===== src/rtl/frame_fifo_writer_pkg.sv =====
// Shared definitions for the frame FIFO writer: input data-type codes and the
// footer word layout that host software decodes.
package frame_fifo_writer_pkg;

  localparam int DTYPE_WIDTH = 8;

  localparam logic [DTYPE_WIDTH-1:0] DT_FRAME_START = 8'h01;
  localparam logic [DTYPE_WIDTH-1:0] DT_FRAME_END   = 8'h02;
  localparam logic [DTYPE_WIDTH-1:0] DT_HEADER      = 8'h04;
  localparam logic [DTYPE_WIDTH-1:0] DT_STATUS      = 8'h08;
  // Any dtype with a bit set here is a pixel word (YUV planes, raw, ...).
  localparam logic [DTYPE_WIDTH-1:0] PIXEL_MASK     = 8'hF0;

  localparam int TRUNC_BIT   = 31;
  localparam int UNTERM_BIT  = 30;
  localparam int COUNT_WIDTH = 24;

  function automatic logic [31:0] make_footer(input logic                   trunc,
                                              input logic                   unterm,
                                              input logic [COUNT_WIDTH-1:0] count);
    logic [31:0] word;
    word                    = '0;
    word[TRUNC_BIT]         = trunc;
    word[UNTERM_BIT]        = unterm;
    word[COUNT_WIDTH-1:0]   = count;
    return word;
  endfunction

endpackage


===== src/rtl/frame_fifo_writer.sv =====
// Writes packed header/pixel words of admitted frames into the host FIFO and
// closes every admitted frame with a footer {trunc, unterm, 6'b0, word_count}.
module frame_fifo_writer
  import frame_fifo_writer_pkg::*;
#(
  parameter int FIFO_ADDR_WIDTH = 11,
  parameter int MIN_FREE_WORDS  = 512
) (
  input  logic                       clk,
  input  logic                       resetb,
  input  logic                       enable,
  input  logic                       dvi,
  input  logic [DTYPE_WIDTH-1:0]     dtypei,
  input  logic [31:0]                datai,
  input  logic [FIFO_ADDR_WIDTH:0]   fifo_free,
  output logic                       fifo_we,
  output logic [31:0]                fifo_data,
  output logic [15:0]                frame_count,
  output logic [15:0]                drop_count,
  output logic                       busy
);

  typedef enum logic [2:0] {
    ST_IDLE,
    ST_ACTIVE,
    ST_TRUNC,
    ST_FOOTER,
    ST_DROP
  } state_e;

  localparam logic [FIFO_ADDR_WIDTH:0] MIN_FREE     = (FIFO_ADDR_WIDTH+1)'(MIN_FREE_WORDS);
  // fifo_free lags fifo_we by a cycle, so one in-flight write must still fit.
  localparam logic [FIFO_ADDR_WIDTH:0] WRITE_MARGIN = (FIFO_ADDR_WIDTH+1)'(2);

  state_e                 state_q, state_d;
  logic [COUNT_WIDTH-1:0] word_count_q, word_count_d;
  logic                   trunc_q, trunc_d;
  logic                   unterm_q, unterm_d;
  logic                   drop_pending_q, drop_pending_d;
  logic [15:0]            frame_count_q, frame_count_d;
  logic [15:0]            drop_count_q, drop_count_d;
  logic                   fifo_we_q, fifo_we_d;
  logic [31:0]            fifo_data_q, fifo_data_d;
  logic                   busy_q;

  logic frame_start;
  logic frame_end;
  logic payload;
  logic can_write;
  logic footer_req;
  logic drop_inc;

  assign frame_start = dvi && (dtypei == DT_FRAME_START);
  assign frame_end   = dvi && (dtypei == DT_FRAME_END);
  assign payload     = dvi && ((dtypei == DT_HEADER) || (|(dtypei & PIXEL_MASK)));
  assign can_write   = (fifo_free >= WRITE_MARGIN);

  // NOTE: every signal assigned here gets a default first, so no path can
  // leave one unassigned and infer a latch.
  always_comb begin
    state_d        = state_q;
    word_count_d   = word_count_q;
    trunc_d        = trunc_q;
    unterm_d       = unterm_q;
    drop_pending_d = drop_pending_q;
    frame_count_d  = frame_count_q;
    drop_count_d   = drop_count_q;
    fifo_we_d      = 1'b0;
    fifo_data_d    = fifo_data_q;
    footer_req     = 1'b0;
    drop_inc       = 1'b0;

    unique case (state_q)
      ST_IDLE: begin
        if (frame_start) begin
          if (enable && (fifo_free >= MIN_FREE)) begin
            state_d        = ST_ACTIVE;
            word_count_d   = '0;
            trunc_d        = 1'b0;
            unterm_d       = 1'b0;
            drop_pending_d = 1'b0;
          end else begin
            state_d  = ST_DROP;
            drop_inc = 1'b1;
          end
        end
      end

      ST_ACTIVE, ST_TRUNC: begin
        if (frame_end || frame_start) begin
          footer_req = 1'b1;
          // An unterminated frame is closed here; the frame just starting is dropped.
          if (frame_start) begin
            unterm_d       = 1'b1;
            drop_pending_d = 1'b1;
            drop_inc       = 1'b1;
          end
        end else if (payload && (state_q == ST_ACTIVE)) begin
          if (can_write) begin
            fifo_we_d   = 1'b1;
            fifo_data_d = datai;
            if (word_count_q != '1) begin
              word_count_d = word_count_q + 24'd1;
            end
          end else begin
            trunc_d = 1'b1;
            state_d = ST_TRUNC;
          end
        end
      end

      ST_FOOTER: begin
        footer_req = 1'b1;
        if (frame_start) begin
          drop_pending_d = 1'b1;
          drop_inc       = 1'b1;
        end
      end

      ST_DROP: begin
        if (frame_end) begin
          state_d = ST_IDLE;
        end else if (frame_start) begin
          drop_inc = 1'b1;
        end
      end

      default: state_d = ST_IDLE;
    endcase

    // Footer uses the flag values updated this cycle, so an unterm close
    // carries its own flag.
    if (footer_req) begin
      if (can_write) begin
        fifo_we_d      = 1'b1;
        fifo_data_d    = make_footer(trunc_d, unterm_d, word_count_d);
        frame_count_d  = frame_count_q + 16'd1;
        state_d        = drop_pending_d ? ST_DROP : ST_IDLE;
        drop_pending_d = 1'b0;
      end else begin
        state_d = ST_FOOTER;
      end
    end

    if (drop_inc && (drop_count_q != 16'hFFFF)) begin
      drop_count_d = drop_count_q + 16'd1;
    end
  end

  // NOTE: sequential state uses non-blocking assignments so every register
  // samples the pre-edge values regardless of statement order.
  always_ff @(posedge clk or negedge resetb) begin
    if (!resetb) begin
      state_q        <= ST_IDLE;
      word_count_q   <= '0;
      trunc_q        <= 1'b0;
      unterm_q       <= 1'b0;
      drop_pending_q <= 1'b0;
      frame_count_q  <= '0;
      drop_count_q   <= '0;
      fifo_we_q      <= 1'b0;
      fifo_data_q    <= '0;
      busy_q         <= 1'b0;
    end else begin
      state_q        <= state_d;
      word_count_q   <= word_count_d;
      trunc_q        <= trunc_d;
      unterm_q       <= unterm_d;
      drop_pending_q <= drop_pending_d;
      frame_count_q  <= frame_count_d;
      drop_count_q   <= drop_count_d;
      fifo_we_q      <= fifo_we_d;
      fifo_data_q    <= fifo_data_d;
      busy_q         <= (state_d != ST_IDLE);
    end
  end

  assign fifo_we     = fifo_we_q;
  assign fifo_data   = fifo_data_q;
  assign frame_count = frame_count_q;
  assign drop_count  = drop_count_q;
  assign busy        = busy_q;

endmodule

===== config.mk =====
export PLATFORM = ihp-sg13g2
export DESIGN_NAME = frame_fifo_writer
export DESIGN_NICKNAME = d
export VERILOG_FILES = /design/src/rtl/frame_fifo_writer_pkg.sv /design/src/rtl/frame_fifo_writer.sv
export SDC_FILE = /design/constraint.sdc
export NUM_CORES = 1
export LEC_CHECK = 0
export BUFFER_PORTS_ARGS = -buffer_cell sg13g2_buf_2
export CAP_MARGIN = 0
export CORE_UTILIZATION = 35
export DETAILED_ROUTE_END_ITERATION = 10
export PLACE_DENSITY = 0.52
export SETUP_SLACK_MARGIN = 0.3
export SKIP_LAST_GASP = 1
export SYNTH_ARGS = -nofsm -noshare
export SYNTH_HDL_FRONTEND = slang
export SYNTH_SLANG_ARGS = --single-unit

===== constraint.sdc =====
create_clock -name clk -period 2.5 [get_ports clk]
set_clock_uncertainty 0.2 [all_clocks]
set_input_delay 0.5 -clock clk [delete_from_list [all_inputs] [get_ports clk]]
set_output_delay 0.5 -clock clk [all_outputs]
set_load 0.03 [all_outputs]

==> metrics.md, run 1 <==
| Metric | Value |
|---|---|
| Fin nets | `756` |
| TritonCTS Sinks | `96` |
| Metal4 Wirelength | `373 um` |
| Iter 0 DRT Violations | `156` |
| CORE AREA | `25600 um^2` |
| Min Tclk post-route | `1.99 ns` |
| GRT Util Overall | `7.08%` |
| WL Metal3 | `10200 um` |
| Seq cells post-synth | `96` |
| Placed insts | `681` |
| # hold bufs at CTS | `0` |
| Avg Synthesized Cell Area | `16.7 um^2` |
| Drt drc | `0` |
| Ant. Diodes | `0` |
| Buffers on Ports | `120` |
| PD cells | `328 nW/um^2` |
| Clock Path Buffers | `2` |
| Fillers | `1570` |
| # setup viols final | `0` |
| Post-cts resize count | `0` |
| Pre-CTS setup slack | `0.160 ns` |
| Max-fanout violation count | `1` |
| Initial antenna violation count | `0` |
| Sequential element share of the synthesized area | `51.5%` |
| Failing checks | `max-fanout violations` |
| Synth cell types | `36` |
| DRT antenna net count | `0` |
| Reg2reg path depth | `6` |
| Initial Util | `35.7%` |
| Post-CTS Setup Inserts | `0` |
| Max_slew headroom | `86.2%` |
| Synth Cell Area | `9140 um^2` |
| Placer Congestion | `0.556` |
| HPWL after detailed placement | `16100 um` |
| Most used DFF post-synth | `dfrbpq_1` |
| Hold Path End | `frame_count[15]` |
| Cells after Synth | `547` |
| Share of cells above drive strength 1 | `21.5%` |
| Final setup margin | `0.509 ns` |
| Max-cap violation count | `0` |
| Wire length per cell | `29.0 um` |
| Row Count | `42` |
| Post-Route WL | `20300 um` |
| I/O pin total | `122` |
| Height of the die | `197 um` |
| Metal2 WL | `9670 um` |
| CP arrival | `1.97 ns` |
| RSZ-0062 raised after global routing | `no` |
| Multi-input gate area | `3760 um^2` |
| Final hold vios | `0` |
| Htree depth | `4` |
| First-pass GRT wire length | `31100 um` |
| Vias in the first global route | `4737` |
| Sequential cell area | `4700 um^2` |
| Cts bufs inserted | `17` |
| Leakage | `974 nW` |
| Worst Tran Pin Value | `0.345 ns` |
| CP startpoint kind | `input pin` |
| Fmax | `0.502 GHz` |
| FF-to-FF Start | `word_count_q[1]` |
| Yosys warns | `1` |
| Worst Hold Margin | `0.0740 ns` |
| Period Utilization, post-route | `79.6%` |
| First-pass DRT Iterations | `4` |
| R2r setup slk | `0.63 ns` |
| Clock slew at reported path FFs | `0.03 ns` |
| CTS root buf | `buf_8` |
| Via count | `4344` |
| Chip width | `197 um` |
| Final setup TNS | `0 ns` |
| Min-delay worst type | `reg -> reg` |
| Net Count, Synth | `603` |
| P&R area growth vs syn | `19.9%` |
| Crit path required time | `2.48 ns` |
| Die area | `38600 um^2` |
| Tap Count | `0` |
| Grt ovf | `0` |
| Final non-filler cell total | `698` |
| Critical path peak fanout | `8` |
| Max IR drop VDD | `4.04 mV` |
| WHS Path Cells | `1` |
| CP Capture Type | `register` |
| Clock Latency Late Sink | `0.30 ns` |
| Via density per instance | `6.22` |
| Critical R2R Capture | `fifo_data[23]` |
| Hold Crit Start | `frame_count[15]` |
| Pin count of the biggest net entering global routing | `17` |
| Slew Viols, Final | `0` |
| Outcome | `complete, but fails checks` |
| TritonCTS clock tree | `built` |
| Total power | `3.60 mW` |
| Worst Setup Path Type | `in -> reg` |
how the worst max path moves through the flow:
stage | from | end | slack, ns | depth (start not counted)
4_1_cts | state_q[2] | fifo_data[8] | 0.50 | 8
3_5_place_dp | dtypei[6] | fifo_data[8] | 0.16 | 9
3_3_place_gp | dtypei[6] | fifo_data[14] | 0.20 | 8
5_1_grt | dtypei[6] | fifo_data[9] | 0.38 | 8
6_report | dtypei[6] | fifo_data[14] | 0.51 | 8
2_1_floorplan | dtypei[6] | frame_count[14] | 0.52 | 9
cell families after synthesis:
family / Yosys count / synth area share (%)
compound gates: 122 / 13.4
xor+xnor: 34 / 5.40
buf+inv: 85 / 7.43
flops: 96 / 51.5
mux: 3 / 0.596
simple gates: 207 / 21.7
sequential cells by signal, indices dropped and copies added (netlist names), 3 cells and up:
signal        flops
drop_count       16
word_count_q     24
fifo_data        32
frame_count      16
state_q           3
power breakdown:
| part | internal, mW | switching (mW) |
|---|---|---|
| combinational | 0.0442 | 0.0647 |
| clock | 0.958 | 0.455 |
| sequential | 2.07 | 0.0101 |
per-stage QoR:
step / instance area (um^2) / utilization [%]
4_1_cts: 11000 / 42.8
3_3_place_gp: 10200 / 39.8
5_1_grt: 11000 / 42.8
3_5_place_dp: 10200 / 39.8
2_1_floorplan: 9140 / -
6_report: 11000 / 42.8
layer usage:
metal / GRT usage (%) / part of all wire [%] / vias up
Metal5: 0 / 0 / -
Metal4: 0 / 1.8 / 0
Metal3: 12.8 / 50 / 56
Metal2: 15.8 / 48 / 2007
Metal1: - / - / 2281
cell type report:
cell class,instances,share of cell area (%)
Clock buffer,17,6.84
Inverter,46,2.30
Multi-Input combinational cell,366,34.3
Sequential cell,96,42.9
Timing Repair Buffer,173,13.6
placed cells by master (no fill, tap or decap), types with 16 or more instances in the layout:
cell / netlist / layout
dfrbpq_1: 96 / 96
xnor2_1: 20 / 20
nand4_1: 17 / 17
a22oi_1: 31 / 31
inv_1: 45 / 45
a21oi_1: 20 / 20
nor2_1: 30 / 30
nand3_1: 28 / 28
nand2_1: 32 / 32
buf_2: 17 / 121
buf_1: 12 / 51
buf_16: 1 / 16
nor3_1: 21 / 20
o21ai_1: 57 / 57
critical path: stages:
cell	delay (ns)
buf_2	0.06
or4_1	0.29
nor4_2	0.23
a221oi_1	0.20
a21o_1	0.29
buf_1	0.19
a22oi_1	0.14
o21ai_1	0.06
cells in the mapped netlist (7+ instances only):
| master | n | area share [%] |
|---|---|---|
| a21o_1 | 8 | 1.1 |
| a21oi_1 | 20 | 2.0 |
| a22oi_1 | 31 | 3.7 |
| and2_1 | 14 | 1.4 |
| and3_1 | 10 | 1.4 |
| and4_1 | 7 | 1.1 |
| buf_1 | 12 | 0.95 |
| buf_2 | 17 | 1.7 |
| buf_4 | 8 | 1.3 |
| dfrbpq_1 | 96 | 51 |
| inv_1 | 45 | 2.7 |
| nand2_1 | 32 | 2.5 |
| nand3_1 | 28 | 2.8 |
| nand4_1 | 17 | 2.0 |
| nor2_1 | 30 | 2.4 |
| nor3_1 | 21 | 2.1 |
| nor4_1 | 14 | 1.7 |
| o21ai_1 | 57 | 5.7 |
| or2_1 | 9 | 0.89 |
| xnor2_1 | 20 | 3.2 |
| xor2_1 | 14 | 2.2 |
(Power assumes the default switching activity.)
==> inputs of run 2 (changes only) <==
==> constraint.sdc (replaced) <==
create_clock -name clk -period 2 [get_ports clk]
set_clock_uncertainty 0.2 [all_clocks]
set_input_delay 0.4 -clock clk [delete_from_list [all_inputs] [get_ports clk]]
set_output_delay 0.4 -clock clk [all_outputs]
set_load 0.03 [all_outputs]
==> run 2 against run 1 <==
The flow still finishes with violations (max-fanout violations). Routed wire length increased by 3.2%. Non-clock buffer count increased by 51. Global-route usage increased by 0.098 points. Critical path type unchanged. Highest routed layer unchanged.
==> metrics.md, run 2 (synthesis gave the netlist of run 1 again) <==
| Metric | Value |
|---|---|
| Outcome | `complete, but fails checks` |
| Failing checks | `max-fanout violations` |
| Critical R2R Capture | `fifo_data[11]` |
| Ant. Diodes | `0 (unchanged)` |
| Drt drc | `0 (unchanged)` |
| Tap Count | `0 (unchanged)` |
| Min Tclk post-route | `1.72 ns` |
| CP startpoint kind | `input pin` |
| Max-cap violation count | `0 (unchanged)` |
| Crit-path slowest cell | `or4_1` |
| Metal2 WL | `10600 um (+9.5%)` |
| Crit path required time | `1.97 ns (-0.51 ns)` |
| Worst Tran Pin Value | `0.317 ns (-0.0285 ns)` |
| Clock Path Buffers | `2 (unchanged)` |
| Cell Chain, Critical Path | `buf_8, or4_1, nor4_2, a221oi_1, or2_2, buf_8, nor4_2, xor2_1` |
| TritonCTS Sinks | `96 (unchanged)` |
| Max-fanout violation count | `1 (unchanged)` |
| Pin count of the biggest net entering global routing | `17 (unchanged)` |
| First-pass DRT Iterations | `5 (+1)` |
| Buffers on Ports | `120 (unchanged)` |
| Slew Viols, Final | `0 (unchanged)` |
| Via density per instance | `6.08 (-2.3%)` |
| Min-delay worst type | `reg -> reg` |
| # hold bufs at CTS | `0 (unchanged)` |
| Total power | `4.51 mW (+25%)` |
| Fin util | `45.9% (+3.1 points)` |
| Leakage | `937 nW (-3.9%)` |
| Max_slew headroom | `87.4% (+1.1 points)` |
| FF-to-FF Start | `state_q[2]` |
| Hold Path End | `frame_count[15]` |
| Most common cell after layout, fill and taps aside | `buf_2` |
| Clock Latency Late Sink | `0.30 ns (about the same)` |
| Max IR drop VDD | `6.97 mV (+73%)` |
| Post-Route WL | `20900 um (+3.2%)` |
| Critical path peak fanout | `7 (-1)` |
| WL Metal3 | `9630 um (-5.7%)` |
| CP max stage delay | `0.27 ns (-0.02 ns)` |
| Fin nets | `807 (+6.7%)` |
| Period Utilization, post-route | `85.9%` |
| Final hold vios | `0 (unchanged)` |
| First-pass GRT wire length | `31600 um (+1.5%)` |
| R2r setup slk | `0.35 ns (-0.28 ns)` |
| Commonest cells after routing, fill and taps aside | `144 x buf_2, 96 x dfrbpq_1, 64 x buf_1, 57 x o21ai_1, 45 x inv_1` |
| TritonCTS clock tree | `built` |
| Clock slew at reported path FFs | `0.03 ns (about the same)` |
| Via count | `4554 (+4.8%)` |
| Chip width | `197 um (unchanged)` |
| CP Capture Type | `register` |
| Wire length per cell | `27.9 um (-3.8%)` |
| CTS root buf | `buf_8` |
| Row Count | `42 (unchanged)` |
| RSZ-0062 raised after global routing | `yes` |
| # setup viols final | `0 (unchanged)` |
| Hold Crit Start | `frame_count[15]` |
| Reg2reg path depth | `8 (+2)` |
| CORE AREA | `25600 um^2 (unchanged)` |
| GRT Util Overall | `7.18% (+0.098 points)` |
| HPWL after detailed placement | `16700 um (+4.0%)` |
| I/O pin total | `122 (unchanged)` |
| Cts bufs inserted | `17 (unchanged)` |
| DRT antenna net count | `0 (unchanged)` |
| Number of flip-flops in the largest register | `32 (unchanged)` |
| Share of cells above drive strength 1 | `28.6% (+7.1 points)` |
| Metal4 Wirelength | `691 um (+85%)` |
| Placer Congestion | `0.516 (-7.2%)` |
| Fmax | `0.582 GHz` |
| CP arrival | `1.69 ns (-0.28 ns)` |
| Grt ovf | `0 (unchanged)` |
| P&R area growth vs syn | `28.6%` |
| Initial Util | `35.7% (unchanged)` |
| Height of the die | `197 um (unchanged)` |
| Die area | `38600 um^2 (unchanged)` |
| Iter 0 DRT Violations | `223 (+43%)` |
| Htree depth | `4 (unchanged)` |
| Initial antenna violation count | `0 (unchanged)` |
| PD cells | `384 nW/um^2 (+17%)` |
| Worst Setup Path Type | `in -> reg` |
| WHS Path Cells | `1 (unchanged)` |
| Vias in the first global route | `4706 (-0.65%)` |
## run 2: cell types whose count changed in the layout (fill, tap and decap cells not counted), sizes merged
cell	change
buf	+51
## run 2: power by group
group	switching [mW]	total (mW)	internal (mW)
sequential	0.0119	2.60	2.58
clock	0.577	1.77	1.20
combinational	0.0806	0.140	0.0590
## run 2: how the worst max path moves through the flow
| stage | startpoint | endpoint | slack (ns) | cells after the start |
|---|---|---|---|---|
| final | dtypei[6] | frame_count[15] | 0.28 | 8 |
| after global routing | dtypei[6] | fifo_data[28] | 0.20 | 10 |
| after CTS | dtypei[5] | frame_count[13] | 0.30 | 8 |
| after detailed placement | dtypei[6] | fifo_data[9] | -0.13 | 8 |
| after global placement | dtypei[6] | fifo_data[8] | -0.05 | 8 |
| after floorplan | dtypei[6] | frame_count[14] | 0.13 | 9 |
## run 2: final cells by class
class / instances / area [um^2]
Fill cell: 1527 / 13900
Clock buffer: 17 / 749
Sequential cell: 96 / 4700
Inverter: 46 / 252
Timing Repair Buffer: 224 / 2120
Multi-Input combinational cell: 366 / 3930
## run 2: routing by layer
metal,up-vias,share of wire (%),GRT usage (%)
Metal5,-,0,0
Metal2,2032,51,17.0
Metal4,0,3.3,0.115
Metal3,119,46,12.1
Metal1,2403,-,-
## run 2: per-stage QoR
step,std cells,TNS (ns),worst slack [ns],area (um^2),hold slack [ns]
4_1_cts,734,0,0.300,11400,0.0511
3_3_place_gp,709,-0.968,-0.0533,10600,0.0681
6_report,749,0,0.282,11700,0.0705
2_1_floorplan,547,0,0.135,9240,0.0616
3_5_place_dp,709,-1.91,-0.134,10600,0.0793
5_1_grt,749,0,0.203,11700,0.0536
## run 2: what timing repair did
action	4_1_cts	5_1_grt
endpoints found under the setup margin	34	69
pin swaps	8	31
gates resized for setup	2	33
setup buffers	8	15
## run 2: critical path, delay by kind of cell
kind,cells,cell delay [ns]
xor+xnor,1,0.13
compound gates,1,0.20
buf+inv,2,0.16
simple gates,4,0.80
==> inputs of run 3 (changes only) <==
--- a/config.mk
+++ b/config.mk
@@ -9,7 +9,7 @@
 export CAP_MARGIN = 0
 export CORE_UTILIZATION = 35
 export DETAILED_ROUTE_END_ITERATION = 10
-export PLACE_DENSITY = 0.52
+export PLACE_DENSITY = 0.54
 export SETUP_SLACK_MARGIN = 0.3
 export SKIP_LAST_GASP = 1
 export SYNTH_ARGS = -nofsm -noshare
==> constraint.sdc (replaced) <==
create_clock -name clk -period 1.5 [get_ports clk]
set_clock_uncertainty 0.2 [all_clocks]
set_input_delay 0.3 -clock clk [delete_from_list [all_inputs] [get_ports clk]]
set_output_delay 0.3 -clock clk [all_outputs]
set_load 0.03 [all_outputs]
==> run 3 against run 2 <==
The flow finishes with violations (max-fanout violations, negative setup slack). Cell count rose by 20%. Sequential share of layout area fell by 6.6 points. Register-to-register slack got worse by 0.45 ns. Clock power rose by 33%. Non-clock buffer count rose by 150. Critical path depth rose by 5.
==> metrics.md, run 3 (synthesis gave the netlist of run 1 again) <==
| Metric | Value |
|---|---|
| Commonest cells after routing, fill and taps aside | `148 x buf_1, 135 x buf_2, 70 x dfrbpq_1, 57 x o21ai_1, 50 x buf_8` |
| Critical R2R Capture | `fifo_data[15]` |
| First-pass GRT wire length | `35500 um (+12%)` |
| Via density per instance | `5.75 (-5.5%)` |
| Die area | `38600 um^2 (unchanged)` |
| Iter 0 DRT Violations | `159 (-29%)` |
| Hold Crit Start | `datai[20]` |
| WHS Path Cells | `3 (+2)` |
| Leakage | `827 nW (-12%)` |
| P&R area growth vs syn | `55.7%` |
| Min Tclk post-route | `1.64 ns` |
| GRT Util Overall | `8.01% (+0.83 points)` |
| R2r setup slk | `-0.10 ns (-0.45 ns)` |
| CP arrival | `1.62 ns (-0.07 ns)` |
| DRT antenna net count | `0 (unchanged)` |
| Height of the die | `197 um (unchanged)` |
| CP startpoint kind | `input pin` |
| Crit path required time | `1.48 ns (-0.49 ns)` |
| Max-fanout violation count | `1 (unchanged)` |
| # setup viols final | `77 (+77)` |
| Max-cap violation count | `0 (unchanged)` |
| TritonCTS clock tree | `built` |
| Metal4 Wirelength | `743 um (+7.5%)` |
| TritonCTS Sinks | `96 (unchanged)` |
| Most common cell after layout, fill and taps aside | `buf_1` |
| Initial Util | `35.7% (unchanged)` |
| Placed insts | `799 (+13%)` |
| Grt ovf | `0 (unchanged)` |
| Worst Setup Path Type | `in -> reg` |
| Chip width | `197 um (unchanged)` |
| Worst Tran Pin Value | `0.243 ns (-0.0739 ns)` |
| CORE AREA | `25600 um^2 (unchanged)` |
| Placer Congestion | `0.552 (+6.9%)` |
| RSZ-0062 raised after global routing | `yes` |
| Outcome | `complete, but fails checks` |
| Number of flip-flops in the largest register | `32 (unchanged)` |
| HPWL after detailed placement | `17700 um (+5.7%)` |
| Pin count of the biggest net entering global routing | `17 (unchanged)` |
| PD cells | `426 nW/um^2 (+11%)` |
| Vias in the first global route | `5298 (+13%)` |
| Critical path peak fanout | `3 (-4)` |
| Wire length per cell | `25.7 um (-7.9%)` |
| WL Metal3 | `10700 um (+12%)` |
| Row Count | `42 (unchanged)` |
| Failing checks | `max-fanout violations, negative setup slack` |
| Final hold vios | `0 (unchanged)` |
| Via count | `5166 (+13%)` |
| Initial antenna violation count | `0 (unchanged)` |
| Drt drc | `0 (unchanged)` |
| Fin nets | `957 (+19%)` |
| Max_slew headroom | `90.3% (+2.9 points)` |
| First-pass DRT Iterations | `4 (-1)` |
| Total power | `6.07 mW (+35%)` |
| Hold Path End | `fifo_data[20]` |
| Reg2reg path depth | `11 (+3)` |
| Slew Viols, Final | `0 (unchanged)` |
| Metal2 WL | `11600 um (+9.3%)` |
| Buffers on Ports | `120 (unchanged)` |
| Clock slew at reported path FFs | `0.03 ns (about the same)` |
| Clock Path Buffers | `2 (unchanged)` |
| Post-Route WL | `23100 um (+11%)` |
| CTS root buf | `buf_8` |
| Min-delay worst type | `in -> reg` |
| Share of cells above drive strength 1 | `37.7% (+9.1 points)` |
| Ant. Diodes | `0 (unchanged)` |
| Period Utilization, post-route | `109%` |
| Final setup margin | `-0.137 ns (-0.419 ns)` |
| Max IR drop VDD | `19.5 mV (+180%)` |
| Cts bufs inserted | `17 (unchanged)` |
| CP Capture Type | `register` |
| Tap Count | `0 (unchanged)` |
| Fmax | `0.611 GHz` |
| Final non-filler cell total | `899 (+20%)` |
| Htree depth | `4 (unchanged)` |
| FF-to-FF Start | `state_q[1]` |
| I/O pin total | `122 (unchanged)` |
| Clock Latency Late Sink | `0.31 ns (about the same)` |
[run 3: repair_timing]
item                                    in CTS  in global routing
setup buffers                               41                 25
endpoints found under the setup margin     106                114
pin swaps                                   76                 65
resized for setup                          119                 77
hold endpoints to repair                    16                  1
hold buffers                                16                  1
[run 3: critical path, stage by stage]
cell and delay, ns:
buf_8 0.06, or4_1 0.28, nor4_2 0.19, buf_1 0.11
buf_2 0.07, buf_1 0.06, buf_1 0.06, buf_1 0.06
buf_2 0.08, o21ai_1 0.06, a22oi_1 0.09, o21ai_1 0.09
nand3b_1 0.11
[run 3: final cells by class]
class,count,area [um^2]
inverters,46,259
flip-flops and latches,96,4750
multi-input cells,366,4160
clock buffers,17,749
fillers,1404,11400
repair buffers,374,4310
[run 3: routing by layer]
metal	vias up	share of wire [%]	GRT usage, %
Metal5	-	0.23	0
Metal3	118	46	13.2
Metal2	2343	50	19.4
Metal1	2700	-	-
Metal4	5	3.2	0.0344
[run 3: power breakdown]
part           internal (mW)  switching, mW
clock                   1.60          0.752
combinational          0.128          0.129
sequential              3.45         0.0122
[run 3: stage by stage]
| step | setup WS (ns) | hold WS [ns] | TNS, ns | area [um^2] | util [%] |
|---|---|---|---|---|---|
| 2_1_floorplan | -0.265 | 0.0616 | -12.92 | 9390 | - |
| 3_3_place_gp | -0.389 | 0.0684 | -27.17 | 11500 | 44.8 |
| 3_5_place_dp | -0.406 | 0.0812 | -28.98 | 11500 | 44.8 |
| 4_1_cts | -0.0607 | 0.000197 | -0.740 | 13600 | 52.9 |
| 5_1_grt | -0.209 | -0.00852 | -9.69 | 14200 | 55.6 |
| 6_report | -0.137 | 0.00622 | -4.41 | 14200 | 55.6 |
[run 3: worst max path at each step]
stage / startpoint / to / slack [ns]
5_1_grt: state_q[1] / fifo_data[11] / -0.21
4_1_cts: dtypei[5] / fifo_data[14] / -0.06
3_5_place_dp: dtypei[6] / fifo_data[0] / -0.41
2_1_floorplan: dtypei[6] / frame_count[14] / -0.26
6_report: dtypei[6] / busy / -0.14
3_3_place_gp: dtypei[6] / fifo_data[0] / -0.39
